<file path="config.mk">
export PLATFORM = ihp-sg13g2
export DESIGN_NAME = register_file_mrnw_flat
export DESIGN_NICKNAME = d
export VERILOG_FILES = /design/src/rtl/register_file_mrnw_if.sv /design/src/rtl/register_file_mrnw.sv /design/src/flat_wrapper.sv
export SDC_FILE = /design/constraint.sdc
export NUM_CORES = 2
export LEC_CHECK = 0
export ABC_AREA = 1
export BUFFER_PORTS_ARGS = -buffer_cell sg13g2_buf_2
export CAP_MARGIN = 20
export CORE_MARGIN = 20
export CORE_UTILIZATION = 35
export CTS_CLUSTER_SIZE = 8
export DETAILED_ROUTE_END_ITERATION = 8
export PLACE_DENSITY_LB_ADDON = 0.3
export SLEW_MARGIN = 30
export SYNTH_ARGS = -nofsm -noshare
export SYNTH_HDL_FRONTEND = slang
export SYNTH_SLANG_ARGS = --single-unit
export TNS_END_PERCENT = 100
</file>
<file path="constraint.sdc">
create_clock -name clk -period 2.2 [get_ports clk]
set_input_delay 0.33 -clock clk [delete_from_list [all_inputs] [get_ports clk]]
set_output_delay 0.33 -clock clk [all_outputs]
set_load 0.03 [all_outputs]
</file>
<file path="src/rtl/register_file_mrnw_if.sv">
// register_file_mrnw_if: read, write and scoreboard signals of the
// multi-port register file. The master side is decode/issue plus writeback;
// the slave side is the register file itself.
interface register_file_mrnw_if #(
  parameter int SIZE   = 16,
  parameter int WIDTH  = 32,
  parameter int NUM_RD = 3,
  parameter int NUM_WR = 2
);
  localparam int AW = (SIZE > 2) ? $clog2(SIZE) : 1;

  logic [NUM_RD*AW-1:0]    rd_addr;
  logic [NUM_RD*WIDTH-1:0] rd_data;
  logic [NUM_RD-1:0]       rd_pend;
  logic [NUM_WR-1:0]       wr_en;
  logic [NUM_WR*AW-1:0]    wr_addr;
  logic [NUM_WR*WIDTH-1:0] wr_data;
  logic                    sb_set_en;
  logic [AW-1:0]           sb_set_addr;
  logic                    init_busy;

  modport master (
    output rd_addr, wr_en, wr_addr, wr_data, sb_set_en, sb_set_addr,
    input  rd_data, rd_pend, init_busy
  );

  modport slave (
    input  rd_addr, wr_en, wr_addr, wr_data, sb_set_en, sb_set_addr,
    output rd_data, rd_pend, init_busy
  );
endinterface

</file>
<file path="src/rtl/register_file_mrnw.sv">
// register_file_mrnw: parametrised multi-read/multi-write register file with
// per-register pending bits, same-cycle write-to-read bypass, optional
// hardwired zero register and a post-reset sweep that zeroes the array.
//
// state | meaning
// CLEAR | sweeping mem/pend to zero, one entry per cycle; ports masked
// READY | normal reads, writes and scoreboard updates
module register_file_mrnw #(
  parameter int SIZE     = 16,
  parameter int WIDTH    = 32,
  parameter int NUM_RD   = 3,
  parameter int NUM_WR   = 2,
  parameter bit ZERO_REG = 1'b1,
  parameter bit BYPASS   = 1'b1
) (
  input logic                 clk,
  input logic                 rst,
  register_file_mrnw_if.slave bus
);
  localparam int AW = (SIZE > 2) ? $clog2(SIZE) : 1;

  typedef enum logic {CLEAR, READY} state_t;

  state_t           state, state_nxt;
  logic [AW-1:0]    cnt, cnt_nxt;
  logic [WIDTH-1:0] mem [SIZE];
  logic [SIZE-1:0]  pend;
  logic             active;

  function automatic logic in_range(input logic [AW-1:0] a);
    return int'(a) < SIZE;
  endfunction

  // Register 0 is read-only when hardwired to zero.
  function automatic logic writable(input logic [AW-1:0] a);
    return in_range(a) && !(ZERO_REG && a == '0);
  endfunction

  assign active        = (state == READY) && !rst;
  assign bus.init_busy = rst || (state == CLEAR);

  // State and sweep pointer; reset always restarts the sweep at entry 0.
  always_ff @(posedge clk) begin
    if (rst) begin
      state <= CLEAR;
      cnt   <= '0;
    end else begin
      state <= state_nxt;
      cnt   <= cnt_nxt;
    end
  end

  // Advance the sweep pointer and leave CLEAR once the last entry is zeroed.
  always_comb begin
    state_nxt = state;
    cnt_nxt   = cnt;
    case (state)
      CLEAR: begin
        if (int'(cnt) == SIZE - 1) begin
          state_nxt = READY;
          cnt_nxt   = '0;
        end else begin
          cnt_nxt = cnt + AW'(1);
        end
      end
      default: state_nxt = state;
    endcase
  end

  // Array and pending bits: sweep in CLEAR, ports and scoreboard in READY.
  // Later loop iterations override earlier ones, so the highest write port
  // wins a same-address conflict and a scoreboard set beats a write clear.
  always_ff @(posedge clk) begin
    if (!rst && state == CLEAR) begin
      mem[cnt]  <= '0;
      pend[cnt] <= 1'b0;
    end else if (active) begin
      for (int j = 0; j < NUM_WR; j++) begin
        if (bus.wr_en[j] && writable(bus.wr_addr[j*AW +: AW])) begin
          mem[bus.wr_addr[j*AW +: AW]]  <= bus.wr_data[j*WIDTH +: WIDTH];
          pend[bus.wr_addr[j*AW +: AW]] <= 1'b0;
        end
      end
      if (bus.sb_set_en && writable(bus.sb_set_addr)) begin
        pend[bus.sb_set_addr] <= 1'b1;
      end
    end
  end

  // Combinational read ports; the zero register and out-of-range addresses
  // stay at the zero default, so they take precedence over bypass.
  always_comb begin
    bus.rd_data = '0;
    bus.rd_pend = '0;
    for (int i = 0; i < NUM_RD; i++) begin
      logic [AW-1:0] a;
      a = bus.rd_addr[i*AW +: AW];
      if (active && in_range(a) && !(ZERO_REG && a == '0)) begin
        bus.rd_data[i*WIDTH +: WIDTH] = mem[a];
        bus.rd_pend[i]                = pend[a];
        if (BYPASS) begin
          for (int j = 0; j < NUM_WR; j++) begin
            if (bus.wr_en[j] && bus.wr_addr[j*AW +: AW] == a) begin
              bus.rd_data[i*WIDTH +: WIDTH] = bus.wr_data[j*WIDTH +: WIDTH];
              bus.rd_pend[i]                = 1'b0;
            end
          end
        end
      end
    end
  end
endmodule

</file>
<file path="src/flat_wrapper.sv">
// flat-port wrapper written by rule: the top's interface ports become plain ports
module register_file_mrnw_flat 
#(
  parameter int SIZE     = 16,
  parameter int WIDTH    = 32,
  parameter int NUM_RD   = 3,
  parameter int NUM_WR   = 2,
  parameter bit ZERO_REG = 1'b1,
  parameter bit BYPASS   = 1'b1
)
  (clk, rst, bus_rd_addr, bus_wr_en, bus_wr_addr, bus_wr_data, bus_sb_set_en, bus_sb_set_addr, bus_rd_data, bus_rd_pend, bus_init_busy);
  register_file_mrnw_if #(.SIZE(SIZE), .WIDTH(WIDTH), .NUM_RD(NUM_RD), .NUM_WR(NUM_WR)) bus_i ();
  input logic clk;
  input logic rst;
  input wire logic [$bits(bus_i.rd_addr)-1:0] bus_rd_addr;
  input wire logic [$bits(bus_i.wr_en)-1:0] bus_wr_en;
  input wire logic [$bits(bus_i.wr_addr)-1:0] bus_wr_addr;
  input wire logic [$bits(bus_i.wr_data)-1:0] bus_wr_data;
  input wire logic [$bits(bus_i.sb_set_en)-1:0] bus_sb_set_en;
  input wire logic [$bits(bus_i.sb_set_addr)-1:0] bus_sb_set_addr;
  output wire logic [$bits(bus_i.rd_data)-1:0] bus_rd_data;
  output wire logic [$bits(bus_i.rd_pend)-1:0] bus_rd_pend;
  output wire logic [$bits(bus_i.init_busy)-1:0] bus_init_busy;
  assign bus_i.rd_addr = bus_rd_addr;
  assign bus_i.wr_en = bus_wr_en;
  assign bus_i.wr_addr = bus_wr_addr;
  assign bus_i.wr_data = bus_wr_data;
  assign bus_i.sb_set_en = bus_sb_set_en;
  assign bus_i.sb_set_addr = bus_sb_set_addr;
  assign bus_rd_data = bus_i.rd_data;
  assign bus_rd_pend = bus_i.rd_pend;
  assign bus_init_busy = bus_i.init_busy;
  register_file_mrnw #(.SIZE(SIZE), .WIDTH(WIDTH), .NUM_RD(NUM_RD), .NUM_WR(NUM_WR), .ZERO_REG(ZERO_REG), .BYPASS(BYPASS)) u_core (.clk(clk), .rst(rst), .bus(bus_i));
endmodule
</file>
==> flow_summary.ini <==
[clock_network]
clk_pin_slew_worst_paths_ns = 0.02
clock_sinks = 533
clk_path_buf_depth = 3
clk-insertion-delay-late_ns = 0.37
cts_inserted_buffers = 84
cts_tree = built
cts.htree.levels = 4
root_buffer = sg13g2_buf_16

[sta]
rsz0062_at_grt = yes
period_share_pct = 99.9
maxClockFrequency_mhz = 455
setup_total_negative_slack_ns = 0
final_setup_violation_count = 0
timing.final.hold_violations = 0
fin_hold_ws_ns = 0.181
post_route_setup_slack_ns = 0.00319
fanout_violations = 1
finalWorstPathRequiredPeriod_ns = 2.20
worst-slew-pin-transition_ns = 0.560
max_slew_margin_pct = 77.6
clock_skew_ns = 0.0104
count_of_final_max_slew_check_failures = 0

[placement]
port-buffer-count = 192
detailed_place_hpwl_um = 285000
routabilityCongestion = 0.637
dpl_cell_area_um2 = 97600
place_ws_ns = -0.377

[worst_hold_path]
hold_depth = 3
hp-start = bus_sb_set_addr[2]
worstHoldPathType = in -> reg
holdPathEnd = u_core.pend[7]$_DFFE_PP_

[grt]
grt_pass1_vias = 53444
number_of_antenna_violations_at_the_first_check_in_global_routing = 5
grt_use_total_pct = 15.3
overflow = 0
grt_first_pass_wirelength_um = 476000
grt_start_max_net_pins = 17

[yosys]
cell_area_synth_um2 = 85400
yosysWarningCount = 1
synth_seq_area_share_pct = 30.6
synth_top_area_share_pct = 30.6
yosys-top-cells-area = sg13g2_dfrbpq_1 31%, sg13g2_nand2_1 20%, sg13g2_nand3_1 9.5%
synthDominantAreaCellType = sg13g2_dfrbpq_1
gate_count_of_the_mapped_netlist = 7669
dominantRegCellSynth = sg13g2_dfrbpq_1
cell_with_the_most_instances_after_synthesis = sg13g2_nand2_1
synth.ff_latch_count = 533
post_synth.cell_area_avg_um2 = 11.1
synth_commonest_cells = 2374 x sg13g2_nand2_1, 893 x sg13g2_nand3_1, 798 x sg13g2_a21oi_1, 608 x sg13g2_nor2_1, 533 x sg13g2_dfrbpq_1
distinct_cells_synth = 34

[critical_path]
critical_path.cell_chain = buf_4, buf_8, buf_8, buf_2, buf_2, nand3_1, nand2_1, nand2_1, nand2_1, nand2_1, nand2_1, buf_4, nand2_1, a21oi_1, buf_2
timing_worst_setup_path_type = in -> out
timing.critical_path.to_type = primary output
path_delay_family = buffers and inverters
depth_of_the_worst_register_to_register_path = 12
rr_startpoint = u_core.state$_SDFF_PP0_
worst-r2r-setup-slack_ns = 0.23
crit_fanout = 8
max_stage_delay_ns = 0.14
required_ns = 1.87
critPathArrivalTime_ns = 1.87
startpoint_type = input pin
worst_path_max_delay_cell = sg13g2_buf_2
worstPathBufferInverterCount = 7
crit_path_frequent_cell = sg13g2_nand2_1
worst_r2r_endpoint = u_core.mem[8][1]$_DFFE_PP_

[floorplanning]
die_outline_width_um = 534
n_tap_cell = 0
die_area_um2 = 285000
initial_core_util_pct = 35.5
fp.dieH_um = 534
std_cell_rows = 129
fp.coreArea_um2 = 241000
pin_count = 193

[finish]
final_design_area_no_fill_um2 = 103000
finish.net_count = 9061
drive_gt1_share_pct = 13.1
area.sequential_um2 = 26100
areaGrowthSynthToFinish_pct = 20.1
multi_input_area_um2 = 48700
number_of_inserted_filler_cells_in_the_final_layout = 15706

[run_status]
status = finished, violations left
violations_in_the_final_reports = fanout limit

[drt]
post_drt_via_cell_ratio = 6.55
detail_route.iter0.violations = 5634
first_pass_iters = 6
post_drt_wl_per_cell_um = 38.9
postRouteWirelength_um = 350000
detail_route.drc_violations = 0
detail-route-antenna-nets = 0
vias = 58830

[pwr]
cell_internal_pwr_mw = 20.5
seq_power_share_pct = 50.3
p_leak_nw = 9090
vdd.ir_drop.worst_mv = 25.3
power_density_nw_per_um2 = 255
netSwitchingPower_mw = 5.63
switching_share_pct = 21.5
power.share.clock_pct = 38.1
power.share.combinational_pct = 11.6

[run]
maxCapViolations = 0
-- cell type report --
type,instances,share of cell area [%]
multi-input cells,5817,47.4
flip-flops and latches,533,25.5
repair buffers,1496,16.2
clock buffers,98,4.31
tie cells,533,3.77
inverters,503,2.77
diodes,2,0.0106
-- worst min-delay path: cells and delay by family --
kind,cells,cell delay (ns)
compound gates,1,0.06
simple gates,1,0.04
buf+inv,1,0.07
-- metal layers --
metal | wire length, um | GRT usage, %
Metal3 | 167000 | 26.9
Metal2 | 135000 | 31.3
Metal4 | 41700 | 2.68
Metal5 | 6150 | 0.654
-- kinds of logic after synthesis --
| kind of cell | synth area share, % |
|---|---|
| and+or+nand+nor | 39.9 |
| buffers and inverters | 12.7 |
| DFF | 30.6 |
| AOI/OAI and AO/OA | 16.7 |
| other | 0.00850 |
| xor gates and xnor gates | 0.187 |
-- stage by stage --
step | total power, mW | utilization [%] | std cells
floorplan | 14.7 | - | 8201
global placement | 16.1 | 40.6 | 8881
detailed placement | 16.1 | 40.6 | 8882
CTS | 25.9 | 42.4 | 8979
global route | 26.7 | 42.6 | 8981
finish | 26.2 | 42.6 | 8982
-- state kept, by name, indices dropped and copies added (netlist names) --
| name | cells |
|---|---|
| u_core.cnt | 4 |
| u_core.pend | 16 |
| u_core.state | 1 |
| u_core.mem | 512 |
-- how the worst max path moves through the flow --
| stage | from | to | slack (ns) | cells past startpoint |
|---|---|---|---|---|
| 6_report | bus_rd_addr[0] | bus_rd_data[1] | 0.003 | 15 |
| 5_1_grt | bus_rd_addr[10] | bus_rd_data[75] | -0.06 | 15 |
| 4_1_cts | bus_rd_addr[10] | bus_rd_data[75] | -0.10 | 15 |
| 3_5_place_dp | bus_rd_addr[8] | bus_rd_data[75] | -0.38 | 13 |
| 3_3_place_gp | bus_rd_addr[8] | bus_rd_data[75] | -0.40 | 13 |
| 2_1_floorplan | bus_rd_addr[10] | bus_rd_pend[2] | 0.44 | 10 |
-- layout by cell type, fill, tap and decap left out, drive strengths merged --
cell type,instances
or2,3
antennanp,2
nor2b,37
dfrbpq,533
a21oi,798
nand2,2491
nand2b,168
a22oi,201
xnor2,3
nand3b,9
a221oi,1
nor2,620
a21o,1
nand4,10
nor3,37
buf,1594
and3,1
and2,2
inv,503
tiehi,533
xor2,8
o21ai,530
nand3,893
nor4,4
-- power groups by stage --
stage	Clock (mW)	Sequential (mW)	Combinational (mW)
after floorplan	0	13.3	1.46
after global placement	0	13.3	2.83
after detailed placement	0	13.3	2.86
after CTS	9.91	13.2	2.87
after global routing	10.3	13.2	3.20
final	9.97	13.2	3.04
-- timing repair --
| item | in CTS | in global routing |
|---|---|---|
| setup buffers | 0 | 2 |
| endpoints found under the setup margin | 43 | 78 |
| pin swaps | 5 | 7 |
| gates resized for setup | 30 | 104 |
| hold buffers | 0 | 0 |
Power figures use the tool's default switching activity.
